**config.mk**
```make
export PLATFORM = asap7
export DESIGN_NAME = adsr_envelope
export DESIGN_NICKNAME = d
export VERILOG_FILES = /design/src/rtl/adsr_envelope.sv
export SDC_FILE = /design/constraint.sdc
export NUM_CORES = 1
export LEC_CHECK = 0
export BUFFER_PORTS_ARGS = -buffer_cell BUFx2_ASAP7_75t_R
export CORE_MARGIN = 1
export CORE_UTILIZATION = 55
export CORNER = TC
export DETAILED_ROUTE_END_ITERATION = 7
export MAX_ROUTING_LAYER = M5
export PLACE_DENSITY_LB_ADDON = 0.08
export REMOVE_ABC_BUFFERS = 1
export SLEW_MARGIN = 20
export SYNTH_ARGS = -nofsm -noshare
export SYNTH_HDL_FRONTEND = slang
export SYNTH_SLANG_ARGS = --single-unit
```
**constraint.sdc**
```tcl
# times in ps, capacitances in fF
create_clock -name clk -period 958 [get_ports clk]
set_input_delay 95.8 -clock clk [delete_from_list [all_inputs] [get_ports clk]]
set_output_delay 95.8 -clock clk [all_outputs]
set_load 2 [all_outputs]
```
**src/rtl/adsr_envelope.sv**
```systemverilog
// ADSR amplitude envelope with an internal tick prescaler and sample-rate scaling.
// Define ADSR_VEL_EN to derive the peak level from note velocity; otherwise the peak is fixed at 255.
module adsr_envelope #(
    parameter int PRESCALER_MODULO   = 500,
    parameter int PRESCALER_MODULO_W = 10
) (
    input  logic       clk,
    input  logic       rst,
    input  logic       note_on,
    input  logic       note_off,
    input  logic [6:0] note_vel,
    input  logic [3:0] attack,
    input  logic [3:0] decay,
    input  logic [3:0] release_rate,
    input  logic [3:0] sustain,
    input  logic       sample_ce,
    input  logic [7:0] sample_in,
    output logic [7:0] sample_out,
    output logic [7:0] env_out,
    output logic [2:0] state_out,
    output logic       active
);

    typedef enum logic [2:0] {
        IDLE    = 3'd0,
        ATTACK  = 3'd1,
        DECAY   = 3'd2,
        SUSTAIN = 3'd3,
        RELEASE = 3'd4
    } state_t;

    state_t                        state;
    state_t                        state_next;
    logic [7:0]                    env;
    logic [7:0]                    env_next;
    logic [7:0]                    peak;
    logic [7:0]                    sus;
    logic [7:0]                    peak_new;
    logic [7:0]                    sus_new;
    logic [15:0]                   sus_prod;
    logic [PRESCALER_MODULO_W-1:0] prescale;
    logic                          tick;
    logic                          start;
    logic                          stop;
    logic [4:0]                    step_a;
    logic [4:0]                    step_d;
    logic [4:0]                    step_r;
    logic [8:0]                    attack_sum;
    logic [8:0]                    decay_floor;
    logic signed [17:0]            centered;
    logic signed [17:0]            product;
    logic signed [9:0]             scaled;

    assign tick = (prescale == PRESCALER_MODULO_W'(PRESCALER_MODULO - 1));

    always_ff @(posedge clk or posedge rst) begin
        if (rst) begin
            prescale <= '0;
        end else if (tick) begin
            prescale <= '0;
        end else begin
            prescale <= prescale + PRESCALER_MODULO_W'(1);
        end
    end

`ifdef ADSR_VEL_EN
    assign peak_new = {note_vel, note_vel[6]};
`else
    assign peak_new = 8'hFF;
`endif

    assign sus_prod = {8'd0, peak_new} * {8'd0, sustain, sustain};
    assign sus_new  = 8'(sus_prod >> 8);

    // A zero-velocity note_on acts as note_off; a real note_on always wins.
    assign start = note_on && (note_vel != 7'd0);
    assign stop  = (note_off || note_on) &&
                   (state == ATTACK || state == DECAY || state == SUSTAIN);

    assign step_a      = 5'd16 - {1'b0, attack};
    assign step_d      = 5'd16 - {1'b0, decay};
    assign step_r      = 5'd16 - {1'b0, release_rate};
    assign attack_sum  = {1'b0, env} + {4'd0, step_a};
    assign decay_floor = {1'b0, sus} + {4'd0, step_d};

    always_comb begin
        state_next = state;
        env_next   = env;
        if (start) begin
            state_next = ATTACK;
        end else if (stop) begin
            state_next = RELEASE;
        end else if (tick) begin
            case (state)
                ATTACK: begin
                    if (attack_sum >= {1'b0, peak}) begin
                        env_next   = peak;
                        state_next = DECAY;
                    end else begin
                        env_next = attack_sum[7:0];
                    end
                end
                DECAY: begin
                    if ({1'b0, env} <= decay_floor) begin
                        env_next   = sus;
                        state_next = SUSTAIN;
                    end else begin
                        env_next = env - {3'd0, step_d};
                    end
                end
                RELEASE: begin
                    if (env <= {3'd0, step_r}) begin
                        env_next   = '0;
                        state_next = IDLE;
                    end else begin
                        env_next = env - {3'd0, step_r};
                    end
                end
                default: begin
                    env_next = env;
                end
            endcase
        end
    end

    always_ff @(posedge clk or posedge rst) begin
        if (rst) begin
            state <= IDLE;
            env   <= '0;
            peak  <= '0;
            sus   <= '0;
        end else begin
            state <= state_next;
            env   <= env_next;
            if (start) begin
                peak <= peak_new;
                sus  <= sus_new;
            end
        end
    end

    // Arithmetic shift floors toward minus infinity, so the result spans 0..254 without clamping.
    assign centered = $signed({10'd0, sample_in}) - 18'sd128;
    assign product  = centered * $signed({10'd0, env});
    assign scaled   = 10'(product >>> 8);

    always_ff @(posedge clk or posedge rst) begin
        if (rst) begin
            sample_out <= 8'd128;
        end else if (sample_ce) begin
            sample_out <= 8'(scaled + 10'sd128);
        end
    end

    assign env_out   = env;
    assign state_out = state;
    assign active    = (state != IDLE);

endmodule

```
After elaboration in Yosys (flattened, before gate mapping)

Index checks and enable logic that the tools add are counted.

$add $sub $neg: 10
Multipliers: 2
Magnitude comparators: 3
Equal/unequal tests: 8
Mux-type cells: 12
Bitwise logic cells: 2
Reductions and logical operators: 12

Operator list:

| operator              | count |
|---|---|
| $mux 8                | 3 |
| $pmux 8 s3            | 1 |
| $add 8x5->9           | 2 |
| $mux 3                | 6 |
| $mul 8x8->16 const A  | 1 |
| $mul 9x9->16          | 1 |
| $sub 8x5->8           | 2 |
| $sub 5x4->5 const A   | 3 |
| $add 10x1->10 const B | 1 |
| $eq 10x9->1 const B   | 1 |
| $mux 10               | 1 |
| $ge 9x8->1            | 1 |
| $le 8x9->1            | 1 |
| $pmux 3 s3            | 1 |
| $reduce_bool 3->1     | 3 |
| $sub 8x8->9 const B   | 1 |
| $add 8x8->8 const B   | 1 |
| $le 8x5->1            | 1 |
| $ne 4x3->1 const B    | 2 |
| $reduce_bool 7->1     | 1 |
| $eq 3x2->1 const B    | 2 |
| $reduce_and 5->1      | 1 |
| $reduce_bool 5->1     | 1 |
| $ne 4x4->1 const B    | 1 |
| other kinds (6)       | 10 |

Flip-flop bits (word level): 38
Input port bits: 36
Output and inout bits: 20
Logic and storage cells: 55

Logic depth before layout (Yosys ltp)

Gate-level depths: netlist of the first run.

Word-level depth: 8
Depth in mapped cells: 24

Worst setup path after synthesis of the first run

OpenSTA, ideal clock, no wires.

Path type: flip-flop to flip-flop
From: register env[2] (netlist: env_out[2])
To: register sample_out[7]
Setup time: 8.5 ps
Arrival time: 832.5 ps
Required time: 949.5 ps
Path slack: 116.9 ps
Stages on the path, launching flop included: 24
Path buffers: 2
Clock period less this slack: 841.1 ps
Cells stage by stage: DFFASRHQNx1 BUFx2 INVx1 BUFx2 AND2x2 XNOR2x2 XNOR2x2 FAx1 INVx1 FAx1 INVx1 FAx1 AO21x1 OAI22x1 FAx1 MAJx2 MAJx2 MAJx2 MAJx2 MAJx2 MAJx2 XOR2x2 XNOR2x2 AO21x1

Longest elaborated chain between the ends: 2

RTL lines:

| item                   | RTL line | source |
|---|---|---|
| from (decl)            | 34       | `logic [7:0] env;` |
| from (signal assigned) | 134      | `env <= env_next;` |
| $mul 9x9->16           | 144      | `assign product = centered * $signed({10'd0, env});` |
| $add 8x8->8            | 151      | `sample_out <= 8'(scaled + 10'sd128);` |
| to (signal assigned)   | 151      |  |
| to (decl)              | 18       | `output logic [7:0] sample_out,` |

No other way between the ends.
A chain may end at the register's enable or synchronous reset.

Worst setup path in the final report of the first run

From: register env[0] (netlist: env_out[0])
To: register sample_out[7]

Same word-level chain as after synthesis.

==> results of run 1 <==
-- critical path, cell delays in order, from the launching register on --
cell,delay (ps)
DFFASRHQNx1,102
INVx1,61
AND2x2,43
FAx1,23
INVx1,18
FAx1,43
INVx1,20
FAx1,42
INVx1,19
FAx1,94
AO21x1,43
OAI22x1,21
FAx1,36
MAJx2,40
MAJx2,32
MAJx2,30
MAJx2,32
MAJx2,30
MAJx2,29
XOR2x2,34
XNOR2x2,34
AO21x1,20
-- state kept, by name (all words and copies together), names as in the netlist --
register and flops:
env_out 8, peak 1, prescale 10, sample_out 8
state_out 3, sus 8
-- synth_stat cells --
library cell / count
INVx1: 114
AND2x2: 61
FAx1: 52
XNOR2x2: 51
NAND2x1: 42
DFFASRHQNx1: 38
NOR2x1: 34
BUFx2: 32
AO21x1: 29
AND3x1: 27
OA211x2: 26
OA21x2: 23
MAJx2: 22
OAI21x1: 18
OR3x1: 17
XOR2x2: 16
OR2x2: 15
AOI21x1: 13
AND4x1: 6
AO221x1: 6
OA22x2: 6
AO22x1: 5
OR4x1: 5
AO32x1: 4
AOI211x1: 4
OR5x1: 4
AOI22x1: 3
BUFx6f: 3
OA31x2: 3
AND5x1: 2
AO222x2: 2
BUFx3: 2
NOR3x1: 2
OAI22x1: 2
AND2x4: 1
AND4x2: 1
AO31x2: 1
BUFx12f: 1
NAND3x1: 1
NOR2x2: 1
OA221x2: 1
TIEHIx1: 1
-- power by group --
group | internal [mW] | switching (mW)
clock | 0.0138 | 0.0178
sequential | 0.0391 | 0.00394
combinational | 0.0390 | 0.0397
-- cell type report --
cell class | instances | area share, %
clock buffer | 6 | 0.755
clock inverter | 2 | 0.161
inverter | 114 | 5.50
multi-input combinational | 506 | 67.7
sequential | 38 | 15.9
tap | 90 | 2.89
tie | 38 | 1.83
timing repair buffer | 64 | 5.29
-- worst max path at each step --
stage                           from       endpoint  slack [ps]  cells after the start
after floorplan           env_out[2]  sample_out[7]         104                     21
after global placement    env_out[0]  sample_out[7]         117                     21
after detailed placement  env_out[0]  sample_out[7]         112                     21
after CTS                 env_out[0]  sample_out[7]         107                     21
after global routing      env_out[0]  sample_out[7]          67                     21
final                     env_out[0]  sample_out[7]         108                     21
-- layer usage --
| layer | up-vias | share of wire, % | track usage (%) |
|---|---|---|---|
| M5 | 0 | 2.6 | 2.26 |
| M1 | 2273 | - | - |
| M2 | 3365 | 36 | 20.9 |
| M6 | 0 | 0 | - |
| M4 | 49 | 7.3 | 2.02 |
| M7 | - | 0 | - |
| M3 | 311 | 54 | 22.0 |
-- per-stage QoR --
stage | area [µm²] | total power [mW] | setup WS (ps) | hold slack, ps | utilization (%)
4_1_cts | 90.7 | 0.154 | 107 | 62.2 | 60.6
3_5_place_dp | 89.9 | 0.123 | 112 | 60.3 | 60.1
2_1_floorplan | 82.5 | 0.109 | 104 | 57.0 | -
3_3_place_gp | 89.9 | 0.122 | 117 | 59.0 | 60.1
6_report | 90.7 | 0.153 | 108 | 62.4 | 60.6
5_1_grt | 90.7 | 0.160 | 66.8 | 60.6 | 60.6
-- kinds of logic after synthesis --
| family | count (synthesis) | share of synthesized area [%] |
|---|---|---|
| xor gates and xnor gates | 67 | 12.8 |
| AOI/OAI and AO/OA | 146 | 20.6 |
| buffers and inverters | 152 | 9.75 |
| other | 1 | 0.0520 |
| DFF | 38 | 17.1 |
| and+or+nand+nor | 219 | 23.6 |
| adders and majority gates | 74 | 16.1 |
-- cell usage in the layout (no fill, tap or decap), drive strengths merged --
master,instances
AND2,62
AND3,27
AND4,7
AND5,2
AO21,29
AO22,5
AO221,6
AO222,2
AO31,1
AO32,4
AOI21,13
AOI211,4
AOI22,3
BUF,70
DFFASRHQN,38
FA,52
INV,116
MAJ,22
NAND2,42
NAND3,1
NOR2,35
NOR3,2
OA21,23
OA211,26
OA22,6
OA221,1
OA31,3
OAI21,18
OAI22,2
OR2,15
OR3,17
OR4,5
OR5,4
TIEHI,38
XNOR2,51
XOR2,16
==> summary.md, run 1 <==
| Metric | Value |
|---|---|
| Via count | 5,998 |
| Multi-input logic area | ~61 µm² |
| Antenna viol nets, final | 0 |
| FF-to-FF setup slack | ~110 ps |
| Wire per inst | about 1.9 µm |
| Final setup viols | 0 |
| Fin. Hold Viols | 0 |
| Buffers on Ports | 55 |
| Pins Over Slew Limit | 0 |
| Largest vdd supply drop | around 0.66 mV |
| Worst Tran Pin Value | approximately 190 ps |
| Clock Latency Late Sink | just under 60 ps |
| Yosys cell types | between 40 and 50 |
| Clock sink total | 38 |
| Hold Buf Count CTS | 0 |
| Initial core utilization | a little under three fifths |
| R2r startpoint | env_out[0] |
| Longest Clk Path Bufs | 2 |
| Synth Area per Inst | 0.121 µm² |
| IO Pins | 56 |
| # fillers | between 800 and 900 |
| Area share of the largest cell type after synthesis | 17.1% |
| CP Data Required Time | approximately 1000 ps |
| Post-CTS Setup Bufs | 0 |
| Pin count of the biggest net entering global routing | 39 |
| Die height | between 10 and 15 µm |
| WS Path Type | reg2reg |
| RSZ-0062 raised after global routing | false |
| # rows | 45 |
| CTS tree | built |
| Hold path depth | 0 |
| M2 wire length | 572 µm |
| Relative slew slack | between 40 and 50% |
| Pwr/cell area | 1690 nW/µm² |
| FF+latch count, synth | 38 |
| Area delta synth->final | 7.93% |
| RR Endpoint | sample_out[7] |
| First-pass GRT wire length | 2700 µm |
| Final min period | ~850 ps |
| Setup TNS | 0 ps |
| CP startpoint kind | flop |
| N_diodes | 0 |
| Number of global-route vias before repair | 5,779 |
| Critical hold path startpoint | prescale[0] |
| Fmax | 1.18 GHz |
| Peak fanout along the critical path | 11 |
| Max-cap violation count | 0 |
| DRT iter0 DRCs | ~150 |
| Worst hold path class | reg2reg |
| Pre-Repair DR Iteration Count | 4 |
| Clock buffer count from CTS | 5 |
| Critical Path AT | ~910 ps |
| Nets | ~860 |
| H-tree Lvls | 2 |
| Worst setup EP type | flop |
| Total wire length | between 1500 and 2000 µm |
| Status | complete, no violations |
| Dominant cell type by area after synthesis | DFFASRHQNx1 |
| YS warnings | 1 |
| DP Wirelength | between 1000 and 1500 µm |
| Clk_skew | approximately 3.0 ps |
| Die W | 14.4 µm |
| Leakage | ~72 nW |
| Cell Count Post-Placement | 850 |
| Die Area | approximately 210 µm² |
| M3 WL | about 870 µm |
| Seq/Total Area, Yosys | ~17% |
| Total track usage | 12.8% |
| R2r worst-path depth | 21 |
| Vias per inst | about 7.0 |
| Post-Layout Cell Count | roughly 860 |
| Clock transition at path regs | approximately 25 ps |
| GP Congestion | between 0.5 and 0.6 |
| Synthesized cell area | 84.1 µm² |
| Reg area | between 10 and 15 µm² |
| Share of layout cells above drive strength 1 | 39.3% |
| Area of the core | 150 µm² |
| Area contributors post-synth | DFFASRHQNx1 (17%), FAx1 (13%), XNOR2x2 (9.7%) |
| Syn Inst Count | around 700 |
| Worst hold path endpoint | prescale[0] |
| Period utilization | slightly below 90% |
| M4 wire len | ~120 µm |
| Post_cts resized | 0 |
| DRC | 0 |
| GRT overflow | 0 |
| CTS root buf | BUFx4 |
No activity file was read; power rests on OpenSTA's default activity.
==> run 2, diff against run 1 <==
Settings changed: BUFFER_PORTS_ARGS -buffer_cell BUFx2_ASAP7_75t_R to -buffer_cell BUFx4_ASAP7_75t_R, CELL_PAD_IN_SITES_DETAIL_PLACEMENT set to 0, CELL_PAD_IN_SITES_GLOBAL_PLACEMENT set to 2, CORE_UTILIZATION 55 to 40, HOLD_SLACK_MARGIN set to 6.0.
==> summary.md, run 2 (synthesis results as in run 1) <==
| Metric | Value |
|---|---|
| Pin count of the biggest net entering global routing | 39 (unchanged) |
| Critical hold path startpoint | prescale[0] |
| Fin. Hold Viols | 0 (unchanged) |
| Nets | 855 (unchanged) |
| Longest Clk Path Bufs | 2 (unchanged) |
| Setup TNS | 0 ps (unchanged) |
| Sequential Power Share | 26.8% (-1.2 points) |
| Leakage | 75.1 nW (+4.8%) |
| Post-Layout Cell Count | 874 (+1.9%) |
| CP Cell Sequence | INVx1, BUFx3, AND2x2, XNOR2x2, XNOR2x2, FAx1, INVx1, FAx1, INVx1, FAx1, AO21x1, OAI22x1, FAx1, MAJx2, MAJx2, MAJx2, MAJx2, MAJx2, MAJx2, XOR2x2, XNOR2x2, AO21x1 |
| Die W | 16.5 µm (+15%) |
| Pins Over Slew Limit | 0 (unchanged) |
| Hold Buf Count CTS | 0 (unchanged) |
| Slowest stage delay, CP | 100 ps (-3 ps) |
| RSZ-0062 raised after global routing | false |
| Reg area | 14.4 µm² (unchanged) |
| N_diodes | 0 (unchanged) |
| Clk_skew | 5.09 ps (+2.08 ps) |
| Peak fanout along the critical path | 15 (+4) |
| Area delta synth->final | 10.5% |
| R2r startpoint | env_out[1] |
| First-pass GRT wire length | 2890 µm (+7.0%) |
| Clock Latency Late Sink | 59 ps (about the same) |
| NetSw | 0.0610 mW (-0.82%) |
| CP max stage cell | DFFASRHQNx1 |
| WS Path Type | reg2reg |
| Largest vdd supply drop | 0.668 mV (+1.5%) |
| Pre-CTS setup slack | 102 ps (-9.82 ps) |
| CTS root buf | BUFx4 |
| Worst hold path class | reg2reg |
| Total track usage | 10.8% (-1.9 points) |
| Max reg flops | 10 (unchanged) |
| Number of global-route vias before repair | 5,810 (+0.54%) |
| GRT overflow | 0 (unchanged) |
| Status | complete, no violations |
| Clock transition at path regs | 27 ps (about the same) |
| Die height | 16.5 µm (+15%) |
| DRT iter0 DRCs | 111 (-27%) |
| Cell Count Post-Placement | 866 (+1.9%) |
| Pint | 0.0994 mW (+8.3%) |
| Most common cell after layout, fill and taps aside | INVx1 |
| CP Data Required Time | 1012 ps (-2 ps) |
| Hold path depth | 0 (unchanged) |
| Clock sink total | 38 (unchanged) |
| Multi-input logic area | 61.4 µm² (unchanged) |
| H-tree Lvls | 2 (unchanged) |
| Most frequent cells in the layout | INVx1 (114), AND2x2 (61), BUFx4 (60), FAx1 (52), XNOR2x2 (51) |
| Top cell by count, worst path | MAJx2 |
| Switch share | 38.0% (-2.1 points) |
| RR Endpoint | sample_out[7] |
| Total wire length | 1810 µm (+13%) |
| Wire per inst | 2.07 µm (+11%) |
| Post_cts resized | 0 (unchanged) |
| Critical Path AT | 911 ps (+5 ps) |
| # fillers | 1,159 (+35%) |
| Die Area | 272 µm² (+32%) |
| Clock power frac | 21.7% (+1.1 points) |
| Pwr/cell area | 1730 nW/µm² (+2.1%) |
| IO Pins | 56 (unchanged) |
| Area of the core | 206 µm² (+38%) |
| Fin area | 92.9 µm² (+2.4%) |
| Post-place instance area | 92.0 µm² (+2.3%) |
| FF-to-FF setup slack | 101 ps (-7 ps) |
| Period utilization | 89.4% (+0.71 points) |
| Combinational power share | 51.5% (+0.2 points) |
| CP startpoint kind | flop |
| Post-CTS Setup Bufs | 0 (unchanged) |
| Buffers on Ports | 55 (unchanged) |
| Via count | 5,992 (-0.10%) |
| DP Wirelength | 1470 µm (+11%) |
| Setup ws final | 101 ps (-6.76 ps) |
| Vias per inst | 6.86 (-1.9%) |
| GP Congestion | 0.620 (+6.8%) |
| R2r worst-path depth | 22 (+4.8%) |
| # rows | 53 (+18%) |
| Worst Tran Pin Value | 192 ps (+1.43 ps) |
| Worst hold path endpoint | prescale[0] |
| Pre-Repair DR Iteration Count | 4 (unchanged) |
| Largest Register | prescale |
| Worst setup EP type | flop |
| Max-cap violation count | 0 (unchanged) |
| Final min period | 857 ps (+6.76 ps) |
| Share of layout cells above drive strength 1 | 39.3% (unchanged) |
| Clock buffer count from CTS | 5 (unchanged) |
| Fmax | 1.17 GHz (-0.79%) |
| Power Total | 0.160 mW (+4.6%) |
| DRC | 0 (unchanged) |
| Final setup viols | 0 (unchanged) |
| Relative slew slack | 40.1% (-0.45 points) |
| Initial core utilization | 40.7% (-15 points) |
| Antenna viol nets, final | 0 (unchanged) |
| CTS tree | built |
[run 2: cell count changes in the layout (fill, tap and decap cells not counted)]
cell    change
BUFx4      +55
BUFx10      +1
INVx3       -2
BUFx2      -54
[run 2: worst max-delay path, delay by kind of cell (launching register included)]
family,cells,cell delay [ps]
adders and majority gates,10,407
xor gates and xnor gates,4,133
DFF,1,100
buffers and inverters,4,96
AOI/OAI and AO/OA,3,82
and+or+nand+nor,1,29
[run 2: power by group through the flow]
stage               clock network (mW)  logic (mW)  registers (mW)
CTS                             0.0358      0.0832          0.0431
finish                          0.0348      0.0827          0.0430
global placement                     0      0.0828          0.0442
global route                    0.0371      0.0869          0.0434
detailed placement                   0      0.0830          0.0442
floorplan                            0      0.0655          0.0435
[run 2: per-stage QoR]
stage | hold slack (ps) | util [%]
finish | 62.3 | 45.0
global route | 63.3 | 45.0
CTS | 62.3 | 45.0
detailed placement | 59.4 | 44.6
global placement | 59.7 | 44.6
floorplan | 57.0 | -
[run 2: per-layer routing]
| layer | track usage (%) | vias to the layer above | wire length, µm |
|---|---|---|---|
| M3 | 18.2 | 211 | 966 |
| M4 | 1.71 | 46 | 104 |
| M5 | 1.72 | 0 | 49 |
| M2 | 18.5 | 3465 | 687 |
| M1 | - | 2270 | - |
| M7 | - | - | 0 |
| M6 | - | 0 | 0 |
[run 2: cell type report]
class,count,area share (%)
Inverter,114,5.37
Tie cell,38,1.79
Multi-Input combinational cell,506,66.1
Timing Repair Buffer,64,6.89
Tap cell,106,3.33
Sequential cell,38,15.5
Clock buffer,8,1.04
[run 2: worst max-delay path by stage]
stage / end / cells after the start / slack [ps] / start
after CTS: sample_out[7] / 21 / 98 / env_out[0]
after floorplan: sample_out[7] / 21 / 104 / env_out[2]
after global routing: sample_out[7] / 21 / 64 / env_out[0]
final: sample_out[7] / 22 / 101 / env_out[1]
after global placement: sample_out[7] / 22 / 114 / env_out[1]
after detailed placement: sample_out[7] / 21 / 102 / env_out[0]
==> run 3, diff against run 2 <==
Settings changed: RECOVER_POWER set to 100, SLEW_MARGIN 20 to 0.
==> summary.md, run 3 (synthesis results as in run 1) <==
| Metric | Value |
|---|---|
| Antenna viol nets, final | 0 (unchanged) |
| IO Pins | 56 (unchanged) |
| RSZ-0062 raised after global routing | false |
| Most frequent cells in the layout | INVx1 (114), AND2x2 (62), BUFx4 (60), FAx1 (52), XNOR2x2 (51) |
| Post-place instance area | 92.0 µm² (unchanged) |
| Area of the core | 206 µm² (unchanged) |
| Pin count of the biggest net entering global routing | 39 (unchanged) |
| Wire per inst | 2.07 µm (about the same) |
| Die Area | 272 µm² (unchanged) |
| Critical hold path startpoint | prescale[0] |
| CP startpoint | env_out[1] |
| Largest Register | prescale |
| Most common cell after layout, fill and taps aside | INVx1 |
| Pwr/cell area | 1730 nW/µm² (about the same) |
| CP Data Required Time | 1012 ps (about the same) |
| Share of layout cells above drive strength 1 | 39.3% (unchanged) |
| Leakage | 74.8 nW (-0.35%) |
| Slowest stage delay, CP | 100 ps (about the same) |
| Buffers on Ports | 55 (unchanged) |
| Nets | 855 (unchanged) |
| # fillers | 1,161 (+0.17%) |
| Fin area | 92.8 µm² (-0.11%) |
| Peak fanout along the critical path | 15 (unchanged) |
| Max-cap violation count | 0 (unchanged) |
| Clock transition at path regs | 26 ps (about the same) |
| # rows | 53 (unchanged) |
| Pins Over Slew Limit | 0 (unchanged) |
| Die W | 16.5 µm (unchanged) |
| Top cell by count, worst path | MAJx2 |
| Final setup viols | 0 (unchanged) |
| GRT overflow | 0 (unchanged) |
| Critical Path AT | 922 ps (+11 ps) |
| Status | complete, no violations |
| Pre-Repair DR Iteration Count | 4 (unchanged) |
| Post-CTS Setup Bufs | 0 (unchanged) |
| GP Congestion | 0.620 (unchanged) |
| Final min period | 868 ps (+10.7 ps) |
| Clock sink total | 38 (unchanged) |
| Fmax | 1.15 GHz (-1.2%) |
| Cell Count Post-Placement | 866 (unchanged) |
| M4 wire len | 97 µm (-6.7%) |
| DRC | 0 (unchanged) |
| Post_cts resized | 0 (unchanged) |
| Clock Latency Late Sink | 59 ps (about the same) |
| R2r startpoint | env_out[1] |
| M3 WL | 968 µm (+0.21%) |
| Period utilization | 90.6% (+1.1 points) |
| Largest vdd supply drop | 0.668 mV (about the same) |
| CP Cell Sequence | INVx1, BUFx2, AND2x2, XNOR2x2, XNOR2x2, FAx1, INVx1, FAx1, INVx1, FAx1, AO21x1, OAI22x1, FAx1, MAJx2, MAJx2, MAJx2, MAJx2, MAJx2, MAJx2, XOR2x2, XNOR2x2, AO21x1 |
| DRT iter0 DRCs | 100 (-9.9%) |
| M2 wire length | 691 µm (+0.58%) |
| Worst Hold Slack | 62.3 ps (-0.00170 ps) |
| Post-Layout Cell Count | 874 (unchanged) |
| Worst setup EP type | flop |
| Clk_skew | 4.83 ps (-0.260 ps) |
| Worst hold path class | reg2reg |
| Hold Buf Count CTS | 0 (unchanged) |
| WS Path Type | reg2reg |
| Total track usage | 10.8% (unchanged) |
| Longest Clk Path Bufs | 2 (unchanged) |
| H-tree Lvls | 2 (unchanged) |
| Clock buffer count from CTS | 5 (unchanged) |
| Total wire length | 1810 µm (about the same) |
| CP max stage cell | DFFASRHQNx1 |
| Vias per inst | 6.90 (+0.65%) |
| Final Util | 45.0% (-0.050 points) |
| First-pass GRT wire length | 2890 µm (unchanged) |
| CP startpoint kind | flop |
| DP Wirelength | 1470 µm (unchanged) |
| N_diodes | 0 (unchanged) |
| Initial core utilization | 40.7% (unchanged) |
| Area delta synth->final | 10.4% |
| Delay-heaviest family, CP | adder cells |
| CTS root buf | BUFx4 |
| Max reg flops | 10 (unchanged) |
| WP buf/inv | 4 (unchanged) |
| Fin. Hold Viols | 0 (unchanged) |
| Via count | 6,031 (+0.65%) |
| Number of global-route vias before repair | 5,810 (unchanged) |
| Setup TNS | 0 ps (unchanged) |
| CTS tree | built |
| Die height | 16.5 µm (unchanged) |
| Relative slew slack | 40.6% (+0.49 points) |
| Worst Tran Pin Value | 190 ps (-1.56 ps) |
==> run 3: cell types whose count changed in the layout (fill, tap and decap cells not counted) <==
cell | before | now
BUFx2 | 1 | 4
BUFx3 | 9 | 6
AND2x4 | 1 | 0
AND2x2 | 61 | 62
==> run 3: worst register-to-register path, stage delays in order (launching register included) <==
cell	delay, ps
DFFASRHQNx1	100
INVx1	20
BUFx2	44
AND2x2	33
XNOR2x2	36
XNOR2x2	30
FAx1	41
INVx1	21
FAx1	43
INVx1	20
FAx1	95
AO21x1	43
OAI22x1	20
FAx1	36
MAJx2	40
MAJx2	32
MAJx2	30
MAJx2	32
MAJx2	30
MAJx2	29
XOR2x2	34
XNOR2x2	34
AO21x1	20
==> run 3: path summary, 6_finish.rpt <==
path / endpoint / slack (ps) / depth (start not counted)
min: prescale[0] / 62 / 0
max in group asynchronous: sample_out[7] / 779 / 3
min in group asynchronous: sus[6] / 99 / 3
max: sample_out[7] / 90 / 22
max reg2reg: sample_out[7] / 90 / 22
min reg2reg: prescale[0] / 62 / 0
==> run 3: layout make-up <==
cell class	count	area [µm²]	area share [%]
tap	106	3.09	3.33
inverter	114	4.99	5.37
sequential	38	14.4	15.5
clock buffer	8	0.962	1.04
timing repair buffer	64	6.36	6.85
tie	38	1.66	1.79
multi-input combinational	506	61.4	66.1
==> run 3: per-stage QoR <==
stage               worst slack (ps)  total power [mW]
floorplan                        104             0.109
global placement                 114             0.127
detailed placement               102             0.127
CTS                             97.9             0.162
global route                    58.9             0.167
finish                          90.4             0.160
==> run 3: routing by layer <==
metal / part of all wire (%) / vias up / GRT usage, %
M1: - / 2270 / -
M2: 38 / 3499 / 18.5
M3: 54 / 214 / 18.2
M4: 5.4 / 48 / 1.71
M5: 2.7 / 0 / 1.72
M6: 0 / 0 / -
M7: 0 / - / -
==> run 3: power breakdown <==
group	leakage (nW)	internal (mW)	switching, mW
sequential	6.54	0.0391	0.00394
combinational	67.1	0.0418	0.0404
clock	1.21	0.0183	0.0165
